File: src/rtl/cos_pkg.sv
// cos_pkg -- shared definitions for the cosine series engine.
//   state_e      : FSM state encoding (also exported on the debug port)
//   Q8_ONE       : 1.0 in Q8.8 (256)
//   X_CLAMP      : largest accepted angle, ~pi in Q8.8 (804)
//   coef()       : Q8 series coefficients c1..c7
package cos_pkg;

    typedef enum logic [2:0] {
        IDLE   = 3'd0,
        SQUARE = 3'd1,
        MUL_X2 = 3'd2,
        MUL_C  = 3'd3,
        ACCUM  = 3'd4,
        DONE   = 3'd5
    } state_e;

    localparam logic [15:0] Q8_ONE  = 16'd256;
    localparam logic [15:0] X_CLAMP = 16'd804;

    // c_i approximates 256 / ((2i-1)*(2i)), the ratio between successive
    // Taylor terms of cos once x^2 has been factored out.
    function automatic logic [15:0] coef(input logic [2:0] idx);
        logic [15:0] c;
        case (idx)
            3'd1:    c = 16'd128;
            3'd2:    c = 16'd21;
            3'd3:    c = 16'd8;
            3'd4:    c = 16'd4;
            3'd5:    c = 16'd2;
            3'd6:    c = 16'd1;
            3'd7:    c = 16'd1;
            default: c = 16'd0;
        endcase
        return c;
    endfunction

endpackage

File: src/rtl/cos_series_engine_q8_mul.sv
// q8_mul -- combinational unsigned Q8 multiply.
//   a, b : 16-bit unsigned operands
//   p    : (a*b) >> 8, saturated to 0xFFFF
// Macro COS_SERIES_ROUND_EN: when defined, rounds to nearest (adds 128
// before the shift); otherwise the shift truncates.
module q8_mul (
    input  logic [15:0] a,
    input  logic [15:0] b,
    output logic [15:0] p
);

    logic [31:0] prod;
    logic [31:0] prod_adj;
    logic [23:0] shifted;

    always_comb begin
        prod = a * b;
`ifdef COS_SERIES_ROUND_EN
        // Cannot overflow: 0xFFFF*0xFFFF + 128 < 2^32.
        prod_adj = prod + 32'd128;
`else
        prod_adj = prod;
`endif
        shifted = prod_adj[31:8];
        p = (|shifted[23:16]) ? 16'hFFFF : shifted[15:0];
    end

endmodule

File: src/rtl/cos_series_engine.sv
// cos_series_engine -- multi-cycle cos(x) by nested Taylor series.
//   clk       : clock, rising edge
//   rst       : asynchronous active-high reset
//   start     : request pulse, sampled only in IDLE
//   x         : angle, unsigned Q8.8 radians (clamped to 804)
//   busy      : high in every state except IDLE
//   done      : one-cycle pulse, result valid
//   result    : cos(x), signed Q8.8, clamped to [-256, +256]
//   state_dbg : current FSM state
// Handshake: start is taken on a rising edge only when the engine is IDLE
// (busy low and not in DONE); done marks the single cycle in which a new
// result first appears, and result then holds until the next done.
// Macro COS_SERIES_ROUND_EN selects round-to-nearest in every multiply.
module cos_series_engine
    import cos_pkg::*;
#(
    parameter int N_TERMS = 6
) (
    input  logic         clk,
    input  logic         rst,
    input  logic         start,
    input  logic [15:0]  x,
    output logic         busy,
    output logic         done,
    output logic [15:0]  result,
    output state_e       state_dbg
);

    localparam logic [2:0] LAST_IDX = 3'(N_TERMS);

    state_e             state_q, state_d;
    logic [15:0]        x_q, x_d;
    logic [15:0]        x2_q, x2_d;
    logic [15:0]        term_q, term_d;
    logic signed [17:0] sum_q, sum_d;
    logic [2:0]         idx_q, idx_d;
    logic [15:0]        result_q, result_d;

    logic [15:0]        mul_a, mul_b, mul_p;

    // One multiplier serves SQUARE, MUL_X2 and MUL_C; operands are steered
    // by state.
    q8_mul u_mul (
        .a (mul_a),
        .b (mul_b),
        .p (mul_p)
    );

    always_comb begin
        mul_a = 16'd0;
        mul_b = 16'd0;
        case (state_q)
            SQUARE: begin mul_a = x_q;    mul_b = x_q;         end
            MUL_X2: begin mul_a = term_q; mul_b = x2_q;        end
            MUL_C:  begin mul_a = term_q; mul_b = coef(idx_q); end
            default: ;
        endcase
    end

    // State register.
    always_ff @(posedge clk or posedge rst) begin
        if (rst) begin
            state_q  <= IDLE;
            x_q      <= '0;
            x2_q     <= '0;
            term_q   <= '0;
            sum_q    <= '0;
            idx_q    <= '0;
            result_q <= '0;
        end else begin
            state_q  <= state_d;
            x_q      <= x_d;
            x2_q     <= x2_d;
            term_q   <= term_d;
            sum_q    <= sum_d;
            idx_q    <= idx_d;
            result_q <= result_d;
        end
    end

    // Next-state and datapath.
    always_comb begin
        state_d  = state_q;
        x_d      = x_q;
        x2_d     = x2_q;
        term_d   = term_q;
        sum_d    = sum_q;
        idx_d    = idx_q;
        result_d = result_q;
        case (state_q)
            IDLE: begin
                if (start) begin
                    x_d     = (x > X_CLAMP) ? X_CLAMP : x;
                    sum_d   = 18'(Q8_ONE);
                    term_d  = Q8_ONE;
                    idx_d   = 3'd1;
                    state_d = SQUARE;
                end
            end
            SQUARE: begin
                x2_d    = mul_p;
                state_d = MUL_X2;
            end
            MUL_X2: begin
                term_d  = mul_p;
                state_d = MUL_C;
            end
            MUL_C: begin
                term_d  = mul_p;
                state_d = ACCUM;
            end
            ACCUM: begin
                // Odd-index terms carry the minus sign of the series.
                if (idx_q[0]) sum_d = sum_q - $signed({2'b00, term_q});
                else          sum_d = sum_q + $signed({2'b00, term_q});
                idx_d = idx_q + 3'd1;
                if (idx_q == LAST_IDX) begin
                    // Result is captured on entry to DONE so it is valid
                    // in the same cycle as the done pulse.
                    if (sum_d > 18'sd256)       result_d = 16'd256;
                    else if (sum_d < -18'sd256) result_d = 16'hFF00;
                    else                        result_d = sum_d[15:0];
                    state_d = DONE;
                end else begin
                    state_d = MUL_X2;
                end
            end
            DONE:    state_d = IDLE;
            default: state_d = IDLE;
        endcase
    end

    // Outputs.
    always_comb begin
        busy      = (state_q != IDLE);
        done      = (state_q == DONE);
        result    = result_q;
        state_dbg = state_q;
    end

endmodule

File: config.mk
export PLATFORM = ihp-sg13g2
export DESIGN_NAME = cos_series_engine
export DESIGN_NICKNAME = d
export VERILOG_FILES = /design/src/rtl/cos_pkg.sv /design/src/rtl/cos_series_engine_q8_mul.sv /design/src/rtl/cos_series_engine.sv
export SDC_FILE = /design/constraint.sdc
export NUM_CORES = 1
export LEC_CHECK = 0
export ABC_AREA = 1
export BUFFER_PORTS_ARGS = -buffer_cell sg13g2_buf_1
export CAP_MARGIN = 20
export CORE_MARGIN = 20
export CORE_UTILIZATION = 42
export DETAILED_ROUTE_END_ITERATION = 10
export GPL_ROUTABILITY_DRIVEN = 0
export MAX_ROUTING_LAYER = Metal4
export SYNTH_ARGS = -nofsm -noshare
export SYNTH_HDL_FRONTEND = slang
export SYNTH_SLANG_ARGS = --single-unit
File: constraint.sdc
create_clock -name clk -period 4.5 [get_ports clk]
set_input_delay 0.9 -clock clk [delete_from_list [all_inputs] [get_ports clk]]
set_output_delay 0.9 -clock clk [all_outputs]
set_load 0.005 [all_outputs]
After elaboration in Yosys (flattened, before gate mapping). Index checks and enable logic that the tools add are counted.

Multiplexer cells: 17. Shift operators: 0. Bitwise logic cells: 0. $lt $le $gt $ge: 3. Eq/ne operators: 13. Multiply operators: 1. Reductions and logical operators: 11. Div/mod/pow operators: 0. Add/sub/neg operators: 3.

Operators by type and width (count): 16-bit 2-to-1 mux (5); 16-bit case mux with 2 select lines (2); 18-bit 2-to-1 mux (3); 16-bit case mux with 3 select lines (1); 8-bit case mux with 6 select lines (1); 18-bit case mux with 2 select lines (1); 16-bit by 16-bit multiplier with 32-bit output (1); 18-bit by 17-bit adder with 18-bit output (1); 3-bit equality test (second input constant) (6); 18-bit by 10-bit > comparator with 1-bit output (second input constant) (1); 18-bit by 9-bit < comparator with 1-bit output (second input constant) (1); 18-bit by 17-bit subtractor with 18-bit output (1); 16-bit by 10-bit > comparator with 1-bit output (second input constant) (1); 3-bit case mux with 5 select lines (1); 3-bit by 2-bit equality test with 1-bit output (second input constant) (4); 2-bit AND reduction (4); 8-bit OR reduction (1); 3-bit by 1-bit equality test with 1-bit output (second input constant) (2); 3-bit 2-to-1 mux (2); 3-bit case mux with 2 select lines (1); 2-bit nonzero test (2); 2-bit OR reduction (2); 3-bit by 1-bit adder with 3-bit output (second input constant) (1); 3-bit zero test (1); other kinds (2) (2).

Memory bits (read-only): 0. Bits in writable memories: 0. Latch bits: 0. Register bits after elaboration: 88. Output and inout bits: 21. Memories: 0.

Longest topological paths before layout. Gate-level depths: netlist (run 1).

Depth after elaboration: 8. Depth in mapped cells: 58. Mapped depth without buffers: 55.

By module. A second synthesis (run 1) with hierarchy kept.

Cell total of the unflattened synthesis: 2431. Area, all modules: 25999.7 sq um.

By module, submodules not included: q8_mul (times used 1, area an instance 17666.4 sq um, cells each 1813, seq. area each 0.0 sq um); cos_series_engine (times used 1, area an instance 8333.4 sq um, cells each 618, seq. area each 3723.1 sq um).

Worst setup path before layout (run 1). Ideal clock, no wire load.

Path kind: register to register. From: register state_q[0] (netlist: state_dbg[0]). To: register term_q[0]. Library setup time: 0.119 ns. Stages on the path, launching flop included: 45. Path slack: 0.378 ns. Data arrival time: 4.003 ns. Data required time: 4.381 ns. Cells stage by stage: dfrbpq_1 buf_16 nand2_2 nor2_2 buf_8 nand2_2 o21ai_1 buf_4 buf_16 nand2_1 xnor2_1 xor2_1 xor2_1 xnor2_1 xnor2_1 xor2_1 xnor2_1 xnor2_1 (+9 left out) nand2_2 nand2_2 nand3_1 nand2_2 nand3_1 nand2_2 nand2_2 nand2_2 nand3_1 nand2_2 nand3_1 nand3_1 nand2_1 xnor2_1 buf_4 nand4_1 nand2_1 nand2_2.

Word-level cells in the longest chain between the ends: 7. Elaborated cells on any way between the ends: 14. Those cells by class: 1 x mul; 4 x eq/ne; 4 x mux; 5 x reduce/logical.

Ends and longest elaborated chain: start: declaration (RTL line cos_series_engine.sv:31) `state_e state_q, state_d;`; start signal: assignment (RTL line cos_series_engine.sv:71) `state_q <= state_d;`; 3-bit by 2-bit equality test with 1-bit output (RTL line cos_series_engine.sv:52, cos_series_engine.sv:90); 2-bit OR reduction (no source line); 16-bit case mux with 2 select lines (RTL line cos_series_engine.sv:52) `case (state_q)`; 16-bit by 16-bit multiplier with 32-bit output (RTL line cos_series_engine_q8_mul.sv:17) `prod = a * b;`; 8-bit OR reduction (RTL line cos_series_engine_q8_mul.sv:25) `p = (|shifted[23:16]) ? 16'hFFFF : shifted[15:0];`; 16-bit 2-to-1 mux (RTL line cos_series_engine_q8_mul.sv:25); 16-bit case mux with 2 select lines (RTL line cos_series_engine.sv:90) `case (state_q)`; end signal: assignment (RTL line cos_series_engine.sv:74) `term_q <= term_d;`; end: declaration (RTL line cos_series_engine.sv:34) `logic [15:0] term_q, term_d;`.

Parallel ways exist; a longest one is shown, timed or not. A chain may end at the register's enable or synchronous reset.

Worst setup path in the final report (run 1).
From: register state_q[1] (netlist: state_dbg[1]). To: register x2_q[7].

Word-level cells in the longest chain between the ends: 6. Elaborated cells on any way between the ends: 9. Those cells by class: 1 x mul; 3 x eq/ne; 3 x mux; 2 x reduce/logical.

Ends and longest elaborated chain: 3-bit by 2-bit equality test with 1-bit output (RTL line cos_series_engine.sv:52); 2-bit OR reduction (no source line); 16-bit case mux with 2 select lines (RTL line cos_series_engine.sv:52); 16-bit by 16-bit multiplier with 32-bit output (RTL line cos_series_engine_q8_mul.sv:17); 8-bit OR reduction (RTL line cos_series_engine_q8_mul.sv:25); 16-bit 2-to-1 mux (RTL line cos_series_engine_q8_mul.sv:25); end signal: assignment (RTL line cos_series_engine.sv:65) `x2_q <= '0;`; end signal: assignment (RTL line cos_series_engine.sv:73) `x2_q <= x2_d;`; end: declaration (RTL line cos_series_engine.sv:33) `logic [15:0] x2_q, x2_d;`.

Parallel ways exist; a longest one is shown, timed or not.

==> flow_summary.toml, run 1 <==
[status]
status = "finished with violations"
violations = "fanout limit, setup timing"

[power]
p_int_mw = 3.67
p_sw_mw = 3.07
p_leak_nw = 2080
p_per_area_nw_per_um2 = 224
swShare = 0.456
pwr-share-seq = 0.188
clock_power_share = 0.113
power_mw = 6.74
ir_drop_mv = 5.40
p_comb_frac = 0.700

[route]
route.metal4.wl_mm = 2.49
vias_per_cell = 5.54
drt_iter0_drc = 625
wl_metal3_mm = 24.1
drc_errors = 0
wirelength_metal2_mm = 30.9
dr.pass1.iters = 4
wl_mm = 57.5
vias = 15400
top_layer = "Metal4"
ant_nets = 0
wire_per_inst_um = 20.6

[sta]
finalHoldViolations = 0
period_minus_slack_ns = 4.76
tightestPinTransition_ns = 0.375
drv_fanout = 1
tns_ns = -5.18
holdWs_ns = 0.292
drv_slew = 0
rsz0062_at_grt = "true"
finalCritPeriodShare = 1.06
skew_ns = 0.0110
fin_ws_ns = -0.260
setup_viol = 28
slew-limit-headroom = 0.850
fmax_ghz = 0.210

[critical_path]
worstSetupPathType = "reg2reg"
cp_common_cell = "nand2_2"
cp_slowest_cell = "dfrbpq_2"
critPathCaptureType = "flip-flop"
cpPeakStageDelay_ns = 0.22
cp_num_buf_inv = 11
worstPathMaxFanout = 6
cp_data_arrival_time_ns = 4.94
cpLargestDelayFamily = "simple AND/OR/NAND/NOR gates"
start_kind = "flip-flop"
required_ns = 4.68

[die]
nWellTaps = 0
die_h_um = 289
rows = 65
initial_core_util = 0.427
fp.coreArea_um2 = 61200
die_w_um = 289
die_area_um2 = 83800
ioPinCount = 40

[synthesis]
ys_types = 35
yosys-top-cells-area = "dfrbpq_1 (14%), xnor2_1 (13%), xor2_1 (12%)"
synth_top_area_cell = "dfrbpq_1"
yosys_register_bits = 76
yosysTopAreaCellShare = 0.142
syn-mean-instance-area_um2 = 11.1
syn_area_um2 = 26100
yosysMostFrequentCell = "nand2_1"
synth_flop_cell = "dfrbpq_1"
yosys-top-cells-count = "nand2_1 (433), nor2_1 (271), xnor2_1 (233)"
synth_warnings = 1
ys_seq_area_frac = 0.142
synthCells = 2363
syn_nets = 2382

[placement]
place_hpwl_mm = 45.6
io_buffers = 39
post-place-ws_ns = -0.367

[clock_network]
cts_root_buffer = "buf_8"
insertion_delay_ns = 0.30
clk_pin_slew_ns = 0.03
cts_tree = "built"
cts.sinks = 76
hold_buffers = 0
cts_max_level = 4
cts_buffer_depth = 2
cts_made_buffers = 17

[grt]
grt-ovfl-total = 0
antenna_found_initial = 0
grt_usage = 0.121
grt_pass1_vias = 15100
grt_max_degree = 17
grt_pass1_wl_mm = 90.8

[finish]
num_antenna_cells = 0
layout-drive-gt1-share = 0.131
nets = 2801
areaGrowthSynthToFinish_pct = 15.1

[hold_path]
hold_class = "reg2reg"

[job]
cap_violations = 0
through the flow:
stage	instances	cell area, um^2	util
floorplan	2363	26100	-
global placement	2488	26600	0.434
detailed placement	2488	26600	0.434
CTS	2699	29200	0.476
global route	2784	30100	0.491
finish	2784	30100	0.491
kinds of logic after synthesis:
family,synth area share
xor gates and xnor gates,0.251
and+or+nand+nor,0.388
DFF,0.142
buffers and inverters,0.109
AOI/OAI and AO/OA,0.110
power by group through the flow:
stage	combinational, mW	sequential (mW)	clock [mW]
6_report	4.72	1.27	0.760
5_1_grt	5.17	1.28	0.795
4_1_cts	4.34	1.27	0.766
3_5_place_dp	3.83	1.27	0
3_3_place_gp	3.76	1.27	0
2_1_floorplan	3.17	1.22	0
final cells by class:
| class | count | area [um^2] |
|---|---|---|
| clock buffer | 17 | 749 |
| clock inverter | 4 | 21.8 |
| fill | 3853 | 31100 |
| inverter | 249 | 1490 |
| multi-input combinational | 1948 | 19800 |
| sequential | 76 | 3730 |
| timing repair buffer | 490 | 4310 |
metal layers:
layer   track usage  vias up
Metal5            -        -
Metal4      0.00347        0
Metal3        0.138      381
Metal2        0.217     6818
Metal1            -     8230
registers in the layout (all words and copies together), names as in the netlist:
register / flops
sum_q: 18
term_q: 16
x2_q: 16
result: 10
x_q: 10
idx_q: 3
state_dbg: 3
path summary, 6_finish.rpt:
path | from | to | slack, ns | cells past startpoint
worst min-delay path | x2_q[11] | x2_q[11] | 0.29 | 2
worst max-delay path | state_dbg[1] | x2_q[7] | -0.26 | 48
worst max register to register | state_dbg[1] | x2_q[7] | -0.26 | 48
max in group asynchronous | rst | state_dbg[2] | 2.80 | 5
worst min register to register | x2_q[11] | x2_q[11] | 0.29 | 2
min in group asynchronous | rst | sum_q[8] | 0.93 | 2
placed cells by master (no fill, tap or decap):
cell      Yosys  routed
buf_1        32     414
nand2_1     433     403
nor2_1      271     260
xnor2_1     233     233
inv_1       224     226
xor2_1      219     219
nand2_2     122     152
nand3_1     132     132
a21oi_1     120     112
o21ai_1      97      97
nor2b_1      74      73
dfrbpq_1     76      72
nor2_2       37      48
a21o_1       43      43
nand2b_1     41      40
and2_1       37      37
buf_8        26      33
buf_2        12      28
a21oi_2      15      23
buf_16        4      18
nand4_1      16      16
inv_2        13      14
buf_4        16      14
nor3_1       13      13
nand2b_2     11      12
a22oi_1      11      11
nand3b_1      9       9
inv_4         8       8
inv_8         4       5
or2_1         5       5
dfrbpq_2      0       4
nor2b_2       2       3
nor3_2        3       3
nor4_1        2       2
a221oi_1      1       1
or4_1         1       1
timing repair:
item / CTS / global route
gates resized for setup: 54 / 43
setup endpoints to repair: 28 / 28
setup buffers: 191 / 89
pin swaps: 80 / 120
worst register-to-register path, delay by kind of cell (launching register included):
kind            cells  stage delay, ns
simple gates       26            1.80
xor+xnor            9            1.44
buf+inv            11            1.00
flops               1            0.22
compound gates      2            0.21
Power figures use the tool's default switching activity.
==> run 2: changes to the inputs <==
--- a/config.mk
+++ b/config.mk
@@ -6,7 +6,7 @@
 export NUM_CORES = 1
 export LEC_CHECK = 0
 export ABC_AREA = 1
-export BUFFER_PORTS_ARGS = -buffer_cell sg13g2_buf_1
+export BUFFER_PORTS_ARGS = -buffer_cell sg13g2_buf_4
 export CAP_MARGIN = 20
 export CORE_MARGIN = 20
 export CORE_UTILIZATION = 42
==> run 2 against run 1 <==
Compared with the run above:
- the flow still finishes with violations (fanout limit, setup timing)
- global-route usage down 0.33 points
- setup slack improved by 0.14 ns
- sequential power hardly changed
- critical path type unchanged
- cell count decreased by 4.3%
- non-clock buffer count fell by 120
- largest cell class unchanged
- maximum frequency increased by 3.1%
- via count decreased by 4.1%
- register-to-register slack better by 0.14 ns
- highest routed layer unchanged
==> flow_summary.toml, run 2 (same netlist as run 1, synthesis figures left out) <==
[grt]
grt_max_degree = 17
antenna_found_initial = 0
grt_usage = 0.118
grt_pass1_vias = 14400
grt-ovfl-total = 0
grt_pass1_wl_mm = 88.1

[hold_path]
hold-path-endpoint = "x2_q[11]"
min_from = "x2_q[11]"
hold_path_depth = 2
hold_class = "reg2reg"

[finish]
fillers = 3876
areaGrowthSynthToFinish_pct = 12.0
num_antenna_cells = 0
top_regs = "sum_q x18, term_q x16, x2_q x16"
instances_no_fill = 2664
regArea_um2 = 3730
post-route-cell-area_um2 = 29300
largest-register = "sum_q"
layout-drive-gt1-share = 0.145
nets = 2681
largest_register_ffs = 18
final_util = 0.478
mostFrequentLayoutCell = "nand2_1"
layout_common_cells = "nand2_1 (406), buf_1 (266), nor2_1 (263)"
multi_input_area_um2 = 19700

[route]
wl_mm = 55.5
drt_iter0_drc = 624
wirelength_metal2_mm = 30.6
vias_per_cell = 5.55
vias = 14800
route.metal4.wl_mm = 1.93
dr.pass1.iters = 4
drc_errors = 0
wire_per_inst_um = 20.8
ant_nets = 0
wl_metal3_mm = 23.0

[clock_network]
cts_made_buffers = 17
hold_buffers = 0
cts_tree = "built"
cts_max_level = 4
clk_pin_slew_ns = 0.03
insertion_delay_ns = 0.30
cts.sinks = 76
cts_root_buffer = "buf_8"
cts_buffer_depth = 2

[power]
p_leak_nw = 2120
power_mw = 6.28
ir_drop_mv = 14.7
p_per_area_nw_per_um2 = 215

[critical_path]
start_kind = "flip-flop"
crit-reg2reg-launch = "state_dbg[0]"
cpLargestDelayFamily = "XOR/XNOR gates"
reg2reg_depth = 40
worstPathMaxFanout = 8
cpPeakStageDelay_ns = 0.23
rr_endpoint = "x2_q[10]"
required_ns = 4.68
worstSetupPathType = "reg2reg"
cp_data_arrival_time_ns = 4.80
cp_common_cell = "xor2_1"
critPathCaptureType = "flip-flop"
cp_slowest_cell = "xor2_1"
cp_num_buf_inv = 8
reg2reg_slack_ns = -0.11

[die]
fp.coreArea_um2 = 61200
nWellTaps = 0
die_area_um2 = 83800
die_w_um = 289
initial_core_util = 0.427
ioPinCount = 40
die_h_um = 289
rows = 65

[sta]
rsz0062_at_grt = "true"
drv_fanout = 1
skew_ns = 0.00692
finalCritPeriodShare = 1.03
drv_slew = 0
fmax_ghz = 0.217
slew-limit-headroom = 0.835
period_minus_slack_ns = 4.61
fin_ws_ns = -0.115
tightestPinTransition_ns = 0.413
setup_viol = 28
finalHoldViolations = 0

[placement]
place_area_um2 = 26800
place_hpwl_mm = 46.0
post-place-ws_ns = -0.227
io_buffers = 39
placedCellCount = 2472

[status]
violations = "fanout limit, setup timing"
status = "finished with violations"

[job]
cap_violations = 0
-- run 2: layout make-up --
cell class,count,share of cell area
Multi-Input combinational cell,1948,0.675
Sequential cell,76,0.127
Timing Repair Buffer,370,0.121
Inverter,249,0.0505
Clock buffer,17,0.0256
Clock inverter,4,0.000744
-- run 2: report_power, final --
group	internal [mW]	switching, mW
Combinational	1.66	2.60
Clock	0.534	0.232
Sequential	1.17	0.0868
-- run 2: metrics by stage --
stage                      TNS, ns  hold WS (ns)
final                        -1.88         0.290
after floorplan                  0         0.266
after global placement       -2.75         0.276
after CTS                 -0.00136         0.287
after global routing        -12.57         0.308
after detailed placement     -5.35         0.278
-- run 2: metal layers --
layer | share of wire | GRT usage | vias to the layer above
Metal1 | - | - | 7977
Metal5 | 0 | - | -
Metal4 | 0.035 | 0.000765 | 0
Metal3 | 0.41 | 0.130 | 322
Metal2 | 0.55 | 0.219 | 6496
-- run 2: worst max path at each step --
stage | depth (start not counted) | from | end
6_report | 40 | state_dbg[0] | x2_q[10]
3_3_place_gp | 39 | state_dbg[2] | term_q[0]
4_1_cts | 47 | state_dbg[2] | term_q[0]
3_5_place_dp | 39 | state_dbg[2] | term_q[0]
2_1_floorplan | 44 | state_dbg[0] | term_q[0]
5_1_grt | 43 | state_dbg[2] | x2_q[11]
-- run 2: worst register-to-register path: cells and delay by family, from the launching register on --
family	cells	stage delay, ns
compound gates	1	0.07
simple gates	20	1.64
xor+xnor	11	1.88
flops	1	0.21
buf+inv	8	0.69
-- run 2: repair_timing --
action | in CTS | in global routing
setup buffers | 88 | 83
resized for setup | 29 | 52
pin swaps | 59 | 110
setup endpoints to repair | 28 | 28
gates cloned | 0 | 0
